===== src/rtl/vga_line_prefetch_pkg.sv =====
// Shared types and width helpers for the VGA line prefetcher.
package vga_prefetch_pkg;

   typedef enum logic [2:0] {
      IDLE  = 3'd0,
      FETCH = 3'd1,
      PAUSE = 3'd2,
      DONE  = 3'd3,
      ERR   = 3'd4
   } state_e;

   localparam logic [3:0] WB_SEL_ALL = 4'hF;

   function automatic int ppw_of(input int bpp);
      return 32 / bpp;
   endfunction

   // Index width for n distinct values, never narrower than one bit.
   function automatic int idx_w(input int n);
      return (n > 1) ? $clog2(n) : 1;
   endfunction

   // Width of a counter that must hold the value n itself.
   function automatic int cnt_w(input int n);
      return $clog2(n + 1);
   endfunction

endpackage


===== src/rtl/vga_line_prefetch_fifo.sv =====
// First-word-fall-through word FIFO; dout shows the head entry whenever count > 0.
module sync_fifo_fwft
   import vga_prefetch_pkg::*;
#(
   parameter int WIDTH = 32,
   parameter int DEPTH = 64
) (
   input  logic                       clk,
   input  logic                       rst,
   input  logic                       push,
   input  logic                       pop,
   input  logic                       flush,
   input  logic [WIDTH-1:0]           din,
   output logic [WIDTH-1:0]           dout,
   output logic [cnt_w(DEPTH)-1:0]    count,
   output logic                       empty,
   output logic                       full
);

   localparam int AW = idx_w(DEPTH);
   localparam int CW = cnt_w(DEPTH);

   logic [WIDTH-1:0] mem [DEPTH];
   logic [AW-1:0]    wr_ptr;
   logic [AW-1:0]    rd_ptr;
   logic             do_push;
   logic             do_pop;

   assign full    = (count == CW'(DEPTH));
   assign empty   = (count == '0);
   assign do_push = push && !full && !flush;
   assign do_pop  = pop && !empty && !flush;
   assign dout    = mem[rd_ptr];

   // Pointers wrap naturally because DEPTH is a power of two.
   always_ff @(posedge clk or posedge rst) begin
      if (rst) begin
         wr_ptr <= '0;
         rd_ptr <= '0;
         count  <= '0;
      end else if (flush) begin
         wr_ptr <= '0;
         rd_ptr <= '0;
         count  <= '0;
      end else begin
         if (do_push) wr_ptr <= wr_ptr + 1'b1;
         if (do_pop)  rd_ptr <= rd_ptr + 1'b1;
         if (do_push && !do_pop)
            count <= count + 1'b1;
         else if (!do_push && do_pop)
            count <= count - 1'b1;
      end
   end

   always_ff @(posedge clk) begin
      if (do_push) mem[wr_ptr] <= din;
   end

endmodule


===== src/rtl/vga_line_prefetch.sv =====
// Wishbone classic read master streaming a frame from VRAM into a FWFT FIFO,
// unpacked into BPP-wide pixels for a same-clock consumer.
//
// state | meaning
// IDLE  | waiting for frame_start_i
// FETCH | cyc/stb asserted, waiting for ack/rty/err
// PAUSE | bus idle, FIFO above low watermark
// DONE  | whole frame fetched
// ERR   | bus halted after err_i or retry exhaustion
module vga_line_prefetch
   import vga_prefetch_pkg::*;
#(
   parameter int H_WORDS    = 160,
   parameter int V_LINES    = 480,
   parameter int FIFO_DEPTH = 64,
   parameter int LOW_WM     = 16,
   parameter int BPP        = 8,
   parameter int MAX_RETRY  = 3
) (
   input  logic            wb_clk_i,
   input  logic            wb_rst_i,
   input  logic [31:0]     base_adr_i,
   input  logic            frame_start_i,
   input  logic            pix_rd_i,
   output logic [BPP-1:0]  pix_o,
   output logic            pix_valid_o,
   output logic            underrun_o,
   output logic            err_o,
   output logic            wb_cyc_o,
   output logic            wb_stb_o,
   output logic [31:0]     wb_adr_o,
   output logic            wb_we_o,
   output logic [3:0]      wb_sel_o,
   output logic [31:0]     wb_dat_o,
   input  logic            wb_ack_i,
   input  logic            wb_err_i,
   input  logic            wb_rty_i,
   input  logic [31:0]     wb_dat_i
);

   localparam int PPW    = ppw_of(BPP);
   localparam int TOTAL  = H_WORDS * V_LINES;
   localparam int WIDX_W = cnt_w(TOTAL);
   localparam int CNT_W  = cnt_w(FIFO_DEPTH);
   localparam int PIX_W  = idx_w(PPW);
   localparam int RTY_W  = idx_w(MAX_RETRY + 1);

   localparam logic [2:0] S_IDLE  = IDLE;
   localparam logic [2:0] S_FETCH = FETCH;
   localparam logic [2:0] S_PAUSE = PAUSE;
   localparam logic [2:0] S_DONE  = DONE;
   localparam logic [2:0] S_ERR   = ERR;

   logic [2:0]        state;
   logic [WIDX_W-1:0] word_idx;
   logic [31:0]       base;
   logic [RTY_W-1:0]  retry_cnt;
   logic [PIX_W-1:0]  pix_idx;

   logic [31:0]       head;
   logic [CNT_W-1:0]  count;
   logic [CNT_W-1:0]  cnt_after;
   logic              empty;
   logic              full;
   logic              take_err;
   logic              take_rty;
   logic              take_ack;
   logic              push;
   logic              pop;
   logic              last_pix;

   assign wb_stb_o = (state == S_FETCH);
   assign wb_cyc_o = wb_stb_o;
   assign wb_adr_o = base + (32'(word_idx) << 2);
   assign wb_we_o  = 1'b0;
   assign wb_sel_o = WB_SEL_ALL;
   assign wb_dat_o = '0;

   assign take_err = wb_stb_o && wb_err_i;
   assign take_rty = wb_stb_o && !wb_err_i && wb_rty_i;
   assign take_ack = wb_stb_o && !wb_err_i && !wb_rty_i && wb_ack_i;

   assign push      = take_ack && !full;
   assign last_pix  = (pix_idx == PIX_W'(PPW - 1));
   assign pop       = pix_rd_i && !empty && last_pix;
   assign cnt_after = count + CNT_W'(1) - CNT_W'(pop);

   assign pix_valid_o = !empty;

   always_comb begin
      pix_o = '0;
      if (!empty) pix_o = head[pix_idx*BPP +: BPP];
   end

   // frame_start_i flushes the FIFO, so an ack landing on the same edge is dropped.
   sync_fifo_fwft #(
      .WIDTH (32),
      .DEPTH (FIFO_DEPTH)
   ) u_fifo (
      .clk   (wb_clk_i),
      .rst   (wb_rst_i),
      .push  (push),
      .pop   (pop),
      .flush (frame_start_i),
      .din   (wb_dat_i),
      .dout  (head),
      .count (count),
      .empty (empty),
      .full  (full)
   );

   always_ff @(posedge wb_clk_i or posedge wb_rst_i) begin
      if (wb_rst_i) begin
         state      <= S_IDLE;
         word_idx   <= '0;
         base       <= '0;
         retry_cnt  <= '0;
         pix_idx    <= '0;
         underrun_o <= 1'b0;
         err_o      <= 1'b0;
      end else if (frame_start_i) begin
         state      <= S_FETCH;
         word_idx   <= '0;
         base       <= base_adr_i;
         retry_cnt  <= '0;
         pix_idx    <= '0;
         underrun_o <= 1'b0;
         err_o      <= 1'b0;
      end else begin
         if (pix_rd_i && empty) underrun_o <= 1'b1;
         if (pix_rd_i && !empty) pix_idx <= last_pix ? '0 : pix_idx + 1'b1;

         case (state)
            S_FETCH: begin
               if (take_err) begin
                  state <= S_ERR;
                  err_o <= 1'b1;
               end else if (take_rty) begin
                  if (retry_cnt == RTY_W'(MAX_RETRY)) begin
                     state <= S_ERR;
                     err_o <= 1'b1;
                  end else begin
                     retry_cnt <= retry_cnt + 1'b1;
                  end
               end else if (take_ack) begin
                  word_idx  <= word_idx + 1'b1;
                  retry_cnt <= '0;
                  if (word_idx == WIDX_W'(TOTAL - 1))
                     state <= S_DONE;
                  else if (cnt_after == CNT_W'(FIFO_DEPTH))
                     state <= S_PAUSE;
               end
            end
            S_PAUSE: begin
               if (count <= CNT_W'(LOW_WM)) state <= S_FETCH;
            end
            default: ;
         endcase
      end
   end

endmodule


===== config.mk =====
export PLATFORM = asap7
export DESIGN_NAME = vga_line_prefetch
export DESIGN_NICKNAME = d
export VERILOG_FILES = /design/src/rtl/vga_line_prefetch_pkg.sv /design/src/rtl/vga_line_prefetch_fifo.sv /design/src/rtl/vga_line_prefetch.sv
export SDC_FILE = /design/constraint.sdc
export NUM_CORES = 2
export LEC_CHECK = 0
export ABC_AREA = 1
export ABC_CLOCK_PERIOD_IN_PS = 410
export BUFFER_PORTS_ARGS = -buffer_cell BUFx3_ASAP7_75t_R
export CAP_MARGIN = 5
export CORE_MARGIN = 1
export CORE_UTILIZATION = 35
export CORNER = TC
export CTS_CLUSTER_DIAMETER = 50
export DETAILED_ROUTE_END_ITERATION = 6
export GPL_TIMING_DRIVEN = 0
export PLACE_DENSITY_LB_ADDON = 0.08
export REMOVE_ABC_BUFFERS = 1
export SYNTH_ARGS = -nofsm -noshare
export SYNTH_HDL_FRONTEND = slang
export SYNTH_SLANG_ARGS = --single-unit

===== constraint.sdc =====
# times in ps, capacitances in fF
create_clock -name wb_clk_i -period 410 [get_ports wb_clk_i]
set_clock_uncertainty 10 [all_clocks]
set_input_delay 41 -clock wb_clk_i [delete_from_list [all_inputs] [get_ports wb_clk_i]]
set_output_delay 41 -clock wb_clk_i [all_outputs]
set_load 0.5 [all_outputs]

===== asap7_excerpts/config.mk =====
# From asap7/config.mk (excerpt)
# The design's config.mk overrides what is set with ?=.
export DONT_USE_CELLS          = *x1p*_ASAP7* *xp*_ASAP7*
export DONT_USE_CELLS          += SDF* ICG*
export IO_PLACER_H             ?= M4
export IO_PLACER_V             ?= M5
export MIN_ROUTING_LAYER       ?= M2
export MIN_CLK_ROUTING_LAYER   ?= M4
export MAX_ROUTING_LAYER       ?= M7

===== asap7_excerpts/tech.lef =====
# From asap7/lef/asap7_tech_1x_201209.lef (excerpt)
LAYER M1
  TYPE ROUTING ;
  DIRECTION VERTICAL ;
  PITCH 0.036 ;
  WIDTH 0.018 ;
END M1
LAYER M2
  TYPE ROUTING ;
  DIRECTION HORIZONTAL ;
  WIDTH 0.018 ;
  PITCH 0.045 0.036 ;
END M2
LAYER M3
  TYPE ROUTING ;
  DIRECTION VERTICAL ;
  PITCH 0.036 ;
  WIDTH 0.018 ;
END M3
LAYER M4
  TYPE ROUTING ;
  DIRECTION HORIZONTAL ;
  PITCH 0.048 ;
  WIDTH 0.024 ;
END M4
LAYER M5
  TYPE ROUTING ;
  DIRECTION VERTICAL ;
  PITCH 0.048 ;
  WIDTH 0.024 ;
END M5
LAYER M6
  TYPE ROUTING ;
  DIRECTION HORIZONTAL ;
  PITCH 0.064 ;
  WIDTH 0.032 ;
END M6
LAYER M7
  TYPE ROUTING ;
  DIRECTION VERTICAL ;
  PITCH 0.064 ;
  WIDTH 0.032 ;
  TYPE ROUTING ;
  DIRECTION VERTICAL ;
END M7
# From asap7/lef/asap7sc7p5t_28_R_1x_220121a.lef (excerpt)
SITE asap7sc7p5t
  CLASS CORE ;
  SIZE 0.054 BY 0.270 ;
END asap7sc7p5t

===== asap7_excerpts/setRC.tcl =====
# From asap7/setRC.tcl (excerpt)
# kohm/um and fF/um, for estimates until the routed wires are extracted.
set_layer_rc -layer M2 -resistance 4.62311E-02 -capacitance 1.84542E-01
set_layer_rc -layer M3 -resistance 3.63251E-02 -capacitance 1.53955E-01
set_layer_rc -layer M4 -resistance 2.03083E-02 -capacitance 1.89434E-01
set_layer_rc -layer M5 -resistance 1.93005E-02 -capacitance 1.71593E-01
set_layer_rc -layer M6 -resistance 1.18619E-02 -capacitance 1.76146E-01
set_layer_rc -layer M7 -resistance 1.25311E-02 -capacitance 1.47030E-01
set_wire_rc -signal -resistance 3.23151E-02 -capacitance 1.73323E-01
set_wire_rc -clock -resistance 5.13971E-02 -capacitance 1.44549E-01

===== asap7_excerpts/cells.lib =====
/* An excerpt, not the whole library; the values are those that the flow read. It holds, for a
   selection of cell families, the type with the most instances after synthesis. Some cells of the
   worst setup path after layout are included. Delay tables are given for some arcs of that path.
   Further tables are examples, with their first few index points only. All files have the units and
   conditions of the first. Everything else is left out. */
/* asap7/lib/NLDM/asap7sc7p5t_AO_RVT_TT_nldm_211120.lib.gz */
library (asap7sc7p5t_AO_RVT_TT_nldm_211120) {
  delay_model : table_lookup;
  capacitive_load_unit (1,ff);
  leakage_power_unit : "1pW";
  time_unit : "1ps";
  voltage_unit : "1V";
  nom_temperature : 25;
  nom_voltage : 0.7;
  operating_conditions (PVT_0P7V_25C) {
    process : 1;
    temperature : 25;
    voltage : 0.7;
  }
  lu_table_template (delay_template_7x7_x1) {
    variable_1 : input_net_transition;
    variable_2 : total_output_net_capacitance;
  }
  power_lut_template (power_template_7x7_x1) {
    variable_1 : input_transition_time;
    variable_2 : total_output_net_capacitance;
  }
  cell (AO21x1_ASAP7_75t_R) {
    area : 0.08748;
    leakage_power () {
      value : 121.333;
    }
    pin (Y) {
      direction : output;
      function : "(A1 * A2) + (B)";
      internal_power () {
        related_pin : "B";
        when : "(!A1 * !A2)";
        rise_power (power_template_7x7_x1) {
          index_1 ("5, 10, 20");
          index_2 ("0.72, 1.44");
          values ( \
            "0.101072, 0.105126", \
            "0.096912, 0.100737", \
            "0.092836, 0.0960597" \
          );
        }
      }
    }
    pin (A1) {
      direction : input;
      capacitance : 0.556025;
    }
    pin (A2) {
      direction : input;
      capacitance : 0.57002;
    }
    pin (B) {
      direction : input;
      capacitance : 0.570737;
    }
  }
  cell (AOI21x1_ASAP7_75t_R) {
    area : 0.11664;
    pin (Y) {
      direction : output;
      function : "(!A1 * !B) + (!A2 * !B)";
      timing () {
        related_pin : "A2";
        timing_sense : negative_unate;
        timing_type : combinational;
        cell_rise (delay_template_7x7_x1) {
          index_1 ("5, 10, 20, 40, 80, 160, 320");
          index_2 ("0.36, 0.72, 1.44, 2.88, 5.76, 11.52, 23.04");
          values ( \
            "8.81627, 10.2534, 13.0825, 18.6841, 29.846, 52.1161, 96.6249", \
            "10.205, 11.6247, 14.4887, 20.0967, 31.2791, 53.5571, 98.0454", \
            "12.4691, 14.1163, 17.1697, 22.8172, 33.9947, 56.2696, 100.784", \
            "15.6743, 17.6764, 21.3561, 27.8388, 39.3208, 61.6117, 106.311", \
            "20.0445, 22.7222, 27.3163, 35.4464, 48.9634, 72.4076, 117.14", \
            "26.1347, 29.6034, 35.6474, 46.218, 63.007, 91.2883, 138.723", \
            "35.3782, 39.8761, 47.9934, 61.3944, 83.2175, 118.549, 175.997" \
          );
        }
      }
    }
    pin (A1) {
      direction : input;
      capacitance : 1.11252;
    }
    pin (A2) {
      direction : input;
      capacitance : 0.963289;
    }
    pin (B) {
      direction : input;
      capacitance : 1.13437;
    }
  }
}
/* asap7/lib/NLDM/asap7sc7p5t_INVBUF_RVT_TT_nldm_220122.lib.gz */
library (asap7sc7p5t_INVBUF_RVT_TT_nldm_211120) {
  lu_table_template (delay_template_7x7_x1) {
    variable_1 : input_net_transition;
    variable_2 : total_output_net_capacitance;
  }
  cell (BUFx12f_ASAP7_75t_R) {
    area : 0.26244;
    pin (Y) {
      direction : output;
      function : "A";
      timing () {
        related_pin : "A";
        timing_sense : positive_unate;
        timing_type : combinational;
        cell_fall (delay_template_7x7_x1) {
          index_1 ("5, 10, 20, 40, 80, 160, 320");
          index_2 ("5.76, 11.52, 23.04, 46.08, 92.16, 184.32, 368.64");
          values ( \
            "16.2531, 18.6136, 22.5512, 29.5339, 42.7988, 68.9533, 121.104", \
            "18.1214, 20.4883, 24.4453, 31.4325, 44.7167, 70.8636, 122.995", \
            "21.6225, 23.9807, 27.9103, 34.9016, 48.1752, 74.3416, 126.496", \
            "27.5888, 30.0249, 34.0631, 41.1239, 54.4568, 80.5981, 132.747", \
            "35.7581, 38.3931, 42.6129, 49.87, 63.2443, 89.4197, 141.538", \
            "46.9161, 49.8208, 54.4359, 61.9201, 75.4442, 101.596, 153.748", \
            "62.2664, 65.6266, 70.7808, 78.7848, 92.6449, 118.666, 170.649" \
          );
        }
      }
    }
    pin (A) {
      direction : input;
      capacitance : 2.34288;
    }
  }
}
/* asap7/lib/NLDM/asap7sc7p5t_SEQ_RVT_TT_nldm_220123.lib */
library (asap7sc7p5t_SEQ_RVT_TT_nldm_220123) {
  power_lut_template (passive_power_template_7x1) {
    variable_1 : input_transition_time;
  }
  cell (DFFHQNx1_ASAP7_75t_R) {
    area : 0.2916;
    leakage_power () {
      value : 229.737;
    }
    pin (QN) {
      direction : output;
      function : "IQN";
    }
    pin (CLK) {
      direction : input;
      capacitance : 0.474736;
      internal_power () {
        when : "(!D * !QN)";
        fall_power (passive_power_template_7x1) {
          index_1 ("5, 10, 20");
          values ( \
            "0.573837, 0.570405, 0.564506" \
          );
        }
      }
    }
    pin (D) {
      direction : input;
      capacitance : 0.558822;
    }
    ff (IQN,IQNN) {
      clocked_on : "CLK";
      next_state : "!D";
    }
  }
}
/* asap7/lib/NLDM/asap7sc7p5t_SIMPLE_RVT_TT_nldm_211120.lib.gz */
library (asap7sc7p5t_SIMPLE_RVT_TT_nldm_211120) {
  lu_table_template (delay_template_7x7_x1) {
    variable_1 : input_net_transition;
    variable_2 : total_output_net_capacitance;
  }
  cell (NAND2x1_ASAP7_75t_R) {
    area : 0.08748;
    leakage_power () {
      value : 91.2355;
    }
    pin (Y) {
      direction : output;
      function : "(!A) + (!B)";
      timing () {
        related_pin : "B";
        timing_sense : negative_unate;
        timing_type : combinational;
        cell_rise (delay_template_7x7_x1) {
          index_1 ("5, 10, 20, 40, 80, 160, 320");
          index_2 ("0.72, 1.44, 2.88, 5.76, 11.52, 23.04, 46.08");
          values ( \
            "8.419, 11.4826, 17.3441, 28.825, 51.5979, 97.0323, 187.847", \
            "10.162, 13.1686, 19.0423, 30.5922, 53.3917, 98.8044, 189.635", \
            "13.3084, 16.7799, 22.6515, 34.1504, 57.0868, 102.469, 193.251", \
            "17.7759, 22.5123, 29.8862, 41.8162, 64.6018, 110.272, 200.694", \
            "24.1527, 30.6965, 40.686, 55.8825, 79.3889, 124.63, 215.237", \
            "33.4962, 42.2914, 56.0224, 77.1194, 108.249, 155.287, 246.146", \
            "47.5216, 58.9688, 78.0247, 106.629, 149.89, 212.137, 307.112" \
          );
        }
      }
    }
    pin (A) {
      direction : input;
      capacitance : 0.990183;
    }
    pin (B) {
      direction : input;
      capacitance : 0.990331;
    }
  }
  cell (OR4x1_ASAP7_75t_R) {
    area : 0.10206;
    leakage_power () {
      value : 88.8269;
    }
    pin (Y) {
      direction : output;
      function : "(A) + (B) + (C) + (D)";
    }
    pin (A) {
      direction : input;
      capacitance : 0.596175;
    }
    pin (B) {
      direction : input;
      capacitance : 0.551855;
    }
    pin (C) {
      direction : input;
      capacitance : 0.547777;
    }
    pin (D) {
      direction : input;
      capacitance : 0.567232;
    }
  }
}

Use of the excerpt's cells after synthesis
cells by type
  cell type         number  total area (µm²)
  AO21x1            2590    226.573
  DFFHQNx1          2048    597.197
  NAND2x1           2048    179.159
  OR4x1             1538    156.968
  AOI21x1           1020    118.973
  other types (35)  4900    439.310
  total             14144   1718.180

Cell delays on the worst setup path of the routed design
With extracted wires. A load is pins plus wire; the timer also models wire resistance, so a delay can differ from the table's value at that load.

start of the path
  path type = reg-to-output
  clock arrival at the launching flip-flop = 128.6 ps

arcs
  cell type    pins       edge in and out  wire delay to the input (ps)  slew at the input (ps)  load (fF)  cell delay (ps)
  DFFASRHQNx1  CLK to QN  rise to fall     0.0                           16.4                    2.43       68.2
  BUFx10       A to Y     fall to fall     0.3                           35.6                    4.65       31.9
  BUFx12f      A to Y     fall to fall     1.1                           11.4                    3.87       17.7
  BUFx12f      A to Y     fall to fall     0.9                           7.8                     5.70       16.9
  BUFx12f      A to Y     fall to fall     1.7                           10.2                    3.38       17.2
  BUFx12f      A to Y     fall to fall     0.3                           7.0                     3.61       16.0
  BUFx12f      A to Y     fall to fall     0.5                           7.2                     4.33       16.3
  BUFx12f      A to Y     fall to fall     0.9                           8.2                     3.96       16.6
  BUFx12f      A to Y     fall to fall     0.6                           7.6                     3.39       16.2
  BUFx12f      A to Y     fall to fall     0.4                           7.0                     4.60       16.3
  BUFx12f      A to Y     fall to fall     1.1                           8.6                     3.38       16.5
  BUFx12f      A to Y     fall to fall     0.4                           7.1                     9.13       17.7
  BUFx12f      A to Y     fall to fall     2.0                           13.1                    16.29      20.3
  BUFx12f      A to Y     fall to fall     6.9                           27.4                    4.97       23.2
  BUFx12f      A to Y     fall to fall     1.5                           9.8                     9.52       19.2
  AND2x4       A to Y     fall to fall     0.6                           11.8                    0.61       19.3
  OR3x1        A to Y     fall to fall     0.0                           6.4                     1.20       28.4
  AOI21x1      A1 to Y    fall to rise     0.1                           15.3                    1.40       15.1
  NOR3x1       A to Y     rise to fall     0.1                           21.8                    2.00       18.4
  NAND2x1      B to Y     fall to rise     0.4                           43.6                    2.15       26.8
  NAND2x1      B to Y     rise to fall     0.5                           30.9                    1.48       15.2
  AOI21x1      A1 to Y    fall to rise     0.2                           17.9                    7.52       37.5
  NOR2x1       A to Y     rise to fall     6.0                           81.8                    1.00       26.6
  AOI21x1      A2 to Y    fall to rise     0.1                           26.4                    3.34       25.8
  BUFx3        A to Y     rise to rise     1.3                           60.8                    0.64       27.9

at the end point
  arrival time = 727.8 ps
  required time = 359.0 ps
  slack = -368.8 ps

==> metrics.txt <==
# TYPE chip_impl_metric gauge
chip_impl_info{name="busiest_metal_layer_after_global_routing",value="M2"} 1
chip_impl_info{name="startpoint_class",value="register"} 1
chip_impl_metric{name="cts-root-to-sink-buffers",unit=""} 4
chip_impl_metric{name="drt-wirelength-per-cell",unit="um"} 4.09
chip_impl_metric{name="synthesis.area",unit="mm2"} 0.00172
chip_impl_metric{name="max_freq",unit="GHz"} 1.28
chip_impl_info{name="slowest_stage",value="DFFASRHQNx1"} 1
chip_impl_metric{name="final_max_slew_viol_count",unit=""} 0
chip_impl_info{name="worst_hold_path_type",value="input pin to register"} 1
chip_impl_metric{name="switching_power",unit="W"} 0.00347
chip_impl_metric{name="timing_hold_violations_final",unit=""} 0
chip_impl_info{name="clock-root-buffer",value="BUFx16f"} 1
chip_impl_metric{name="coreArea",unit="mm2"} 0.00490
chip_impl_metric{name="top_level_ports",unit=""} 153
chip_impl_metric{name="insertedDiodeCount",unit=""} 0
chip_impl_metric{name="clock_sink_count",unit=""} 2125
chip_impl_metric{name="drcViolationCount",unit=""} 0
chip_impl_metric{name="synth_top_area_share",unit="%"} 34.8
chip_impl_metric{name="detail_route.first_pass.iterations",unit=""} 7
chip_impl_metric{name="postSynthRegisterBits",unit=""} 2125
chip_impl_metric{name="p_int",unit="W"} 0.0108
chip_impl_metric{name="placedCellCount",unit=""} 14400
chip_impl_metric{name="wl_final",unit="mm"} 64.5
chip_impl_metric{name="maximum_number_of_pins_on_one_net_before_global_route_repair",unit=""} 55
chip_impl_info{name="outcome",value="finished with violations"} 1
chip_impl_metric{name="place_congestion",unit=""} 0.527
chip_impl_metric{name="final_antenna_net_count",unit=""} 0
chip_impl_metric{name="worst-endpoint-required",unit="ps"} 359
chip_impl_metric{name="syn-mean-instance-area",unit="um2"} 0.121
chip_impl_metric{name="dieWidth",unit="um"} 72.1
chip_impl_metric{name="dp_worst_setup_slack",unit="ps"} -455
chip_impl_metric{name="place_hpwl",unit="mm"} 38.6
chip_impl_metric{name="detailroute.via_count",unit=""} 144000
chip_impl_metric{name="worstSkewPairLatency",unit="ps"} 130
chip_impl_metric{name="placement.io_buffers",unit=""} 115
chip_impl_metric{name="pwr-share-seq",unit="%"} 44.0
chip_impl_metric{name="total_power",unit="W"} 0.0143
chip_impl_info{name="crit_top_cell",value="BUFx12f"} 1
chip_impl_metric{name="detail_route.iter0.violations",unit=""} 2447
chip_impl_metric{name="grt.m4_usage",unit="%"} 2.67
chip_impl_metric{name="n_fill_cell",unit=""} 22700
chip_impl_metric{name="grt_usage",unit="%"} 13.4
chip_impl_metric{name="starting_utilization_of_the_core_area",unit="%"} 35.1
chip_impl_metric{name="power_frac_comb",unit="%"} 12.4
chip_impl_info{name="timing.critical_path.cells",value="BUFx10 > BUFx12f > BUFx12f > BUFx12f > BUFx12f > BUFx12f > BUFx12f > BUFx12f > BUFx12f > BUFx12f > BUFx12f > BUFx12f > BUFx12f > BUFx12f > AND2x4 > OR3x1 > AOI21x1 > NOR3x1 > NAND2x1 > NAND2x1 > AOI21x1 > NOR2x1 > AOI21x1 > BUFx3"} 1
chip_impl_metric{name="peakVddDrop",unit="mV"} 4.30
chip_impl_info{name="endpoint_kind",value="output port"} 1
chip_impl_info{name="crit_type",value="register to output port"} 1
chip_impl_metric{name="least_setup_slack_across_all_paths_after_layout",unit="ps"} -369
chip_impl_metric{name="critical_path.max_stage_delay",unit="ps"} 68
chip_impl_metric{name="yosys_synthesis_warning_count",unit=""} 1
chip_impl_metric{name="slew_headroom",unit="%"} 12.1
chip_impl_info{name="tritoncts_clock_tree",value="done"} 1
chip_impl_metric{name="tritoncts.num_buffers",unit=""} 139
chip_impl_metric{name="netlist-cell-type-count",unit=""} 40
chip_impl_metric{name="final.min_clock_period",unit="ps"} 779
chip_impl_metric{name="stdcell_area",unit="mm2"} 0.00207
chip_impl_metric{name="synth_cells",unit=""} 14100
chip_impl_metric{name="postSynth.asyncResetShare",unit="%"} 3.62
chip_impl_metric{name="power.switching_fraction",unit="%"} 24.3
chip_impl_info{name="synthDominantAreaCellType",value="DFFHQNx1"} 1
chip_impl_metric{name="multi_input_area",unit="um2"} 936
chip_impl_metric{name="seqCellArea",unit="um2"} 626
chip_impl_info{name="yosys-top-cells-area",value="DFFHQNx1 35%, AO21x1 13%, NAND2x1 10%"} 1
chip_impl_info{name="post_synth_most_frequent_cells",value="2590 x AO21x1, 2048 x DFFHQNx1, 2048 x NAND2x1"} 1
chip_impl_metric{name="grt_pass1_vias",unit=""} 122000
chip_impl_metric{name="crit_path_max_fanout",unit=""} 13
chip_impl_metric{name="cts.htree.levels",unit=""} 4
chip_impl_metric{name="setup_viol",unit=""} 2082
chip_impl_metric{name="power_leakage",unit="nW"} 2630
chip_impl_metric{name="final_cycle_utilization_of_the_critical_path",unit="%"} 190
chip_impl_metric{name="finalNonFillerCells",unit=""} 15800
chip_impl_metric{name="grt_pass1_wl",unit="mm"} 83.9
chip_impl_metric{name="clk_pin_slew",unit="ps"} 16
chip_impl_metric{name="placement.cell_area",unit="mm2"} 0.00184
chip_impl_metric{name="clkPwrFrac",unit="%"} 43.6
chip_impl_metric{name="final_worst_hold_slack",unit="ps"} 28.6
chip_impl_metric{name="cp.arrival",unit="ps"} 728
chip_impl_metric{name="finish.net_count",unit=""} 15000
chip_impl_info{name="rsz0062_at_grt",value="true"} 1
chip_impl_metric{name="gr-usage-m2",unit="%"} 32.3
chip_impl_metric{name="die_height",unit="um"} 72.1
chip_impl_metric{name="syn_to_final_growth",unit="%"} 20.4
chip_impl_metric{name="placementRows",unit=""} 259
chip_impl_metric{name="synth_sequential_area_ratio",unit="%"} 36.5
chip_impl_info{name="post-synth-top-count-cell",value="AO21x1"} 1
chip_impl_metric{name="timing.max_cap.violations",unit=""} 0
chip_impl_info{name="postSynth.topFlopCell",value="DFFHQNx1"} 1
chip_impl_metric{name="layout-drive-gt1-share",unit="%"} 19.9
chip_impl_info{name="violations_in_the_final_reports",value="negative setup slack"} 1
chip_impl_metric{name="global_route.usage.m3",unit="%"} 28.0
chip_impl_metric{name="worst-slew-pin-transition",unit="ps"} 281
chip_impl_metric{name="design.die.area",unit="mm2"} 0.00519
chip_impl_metric{name="route.detailed.vias_per_inst",unit=""} 9.12
chip_impl_metric{name="power-per-cell-area",unit="mW/mm2"} 6910
chip_impl_metric{name="grt_overflow_total",unit=""} 0
## kinds of logic after synthesis
family,synth area share [%]
AOI/OAI and AO/OA,27.5
xor gates and xnor gates,0.439
adders and majority gates,0.0195
buffers and inverters,9.29
DFF,36.5
other,0.00509
and+or+nand+nor,26.3
## sequential cells by signal, summed over array words and instances (netlist names)
register / count
base: 32
u_fifo.wr_ptr: 6
u_fifo.count: 7
state: 3
err_o: 1
retry_cnt: 2
word_idx: 17
underrun_o: 1
pix_idx: 2
u_fifo.mem: 2048
u_fifo.rd_ptr: 6
## worst max-delay path, delay by kind of cell, from the launching register on
kind / cells / cell delay [ps]
buffers and inverters: 15 / 290
and+or+nand+nor: 6 / 135
DFF: 1 / 68
AOI/OAI and AO/OA: 3 / 78
## final timing paths
| check | to | cells after the start | startpoint | slack [ps] |
|---|---|---|---|---|
| setup reg to reg | u_fifo.mem[29][7] | 21 | u_fifo.count[0] | -165 |
| min in group asynchronous | base[26] | 10 | wb_rst_i | 44 |
| setup / recovery | pix_o[5] | 24 | u_fifo.rd_ptr[0] | -369 |
| max in group asynchronous | pix_idx[0] | 12 | wb_rst_i | 215 |
| hold reg to reg | u_fifo.mem[10][30] | 2 | u_fifo.mem[10][30] | 52 |
| hold / removal | u_fifo.mem[47][11] | 8 | wb_dat_i[11] | 29 |
## layout by cell type (no fill, tap or decap), types with 461 or more instances in the layout
master / n
NOR2x1: 795
INVx1: 762
DFFHQNx1: 2048
AOI21x1: 1020
BUFx2: 505
OR4x1: 1538
OAI21x1: 798
AO21x1: 2590
BUFx3: 461
NAND2x1: 2034
## power groups by stage
stage	Sequential [W]	Combinational (W)	Clock, W
detailed placement	0.00649	0.00150	0
CTS	0.00630	0.00170	0.00626
finish	0.00629	0.00177	0.00623
global placement	0.00654	0.00147	0
floorplan	0.00653	0.00119	0
global route	0.00629	0.00184	0.00645
## metal layers
metal | wire length [um] | up-vias
M1 | - | 49500
M2 | 25500 | 84300
M3 | 31800 | 9432
M4 | 6080 | 688
M5 | 1220 | 4
M6 | 3 | 0
M7 | 0 | -
## repair_timing
| action | CTS | global route |
|---|---|---|
| resized for setup | 227 | 335 |
| cloned | 81 | 140 |
| setup endpoints to repair | 2099 | 2093 |
| hold buffers | 476 | 0 |
| pin swaps | 212 | 410 |
| setup buffers | 215 | 286 |
| endpoints found under the hold margin | 1988 | 0 |
## layout make-up
class / instances / area share [%]
clock buffers: 222 / 3.41
clock inverters: 17 / 0.0965
inverters: 818 / 1.83
multi-input cells: 9553 / 45.2
flip-flops and latches: 2125 / 30.3
well taps: 779 / 1.10
tie cells: 114 / 0.241
repair buffers: 2147 / 17.8
repair inverters: 3 / 0.0155
## per-stage QoR
stage / TNS (ps) / util [%]
after floorplan: -4362180 / -
after global placement: -8916870 / 33.3
after detailed placement: -455043 / 37.6
after CTS: -219997 / 40.9
after global routing: -256877 / 42.2
final: -229630 / 42.2
(Power assumes the default switching activity.)
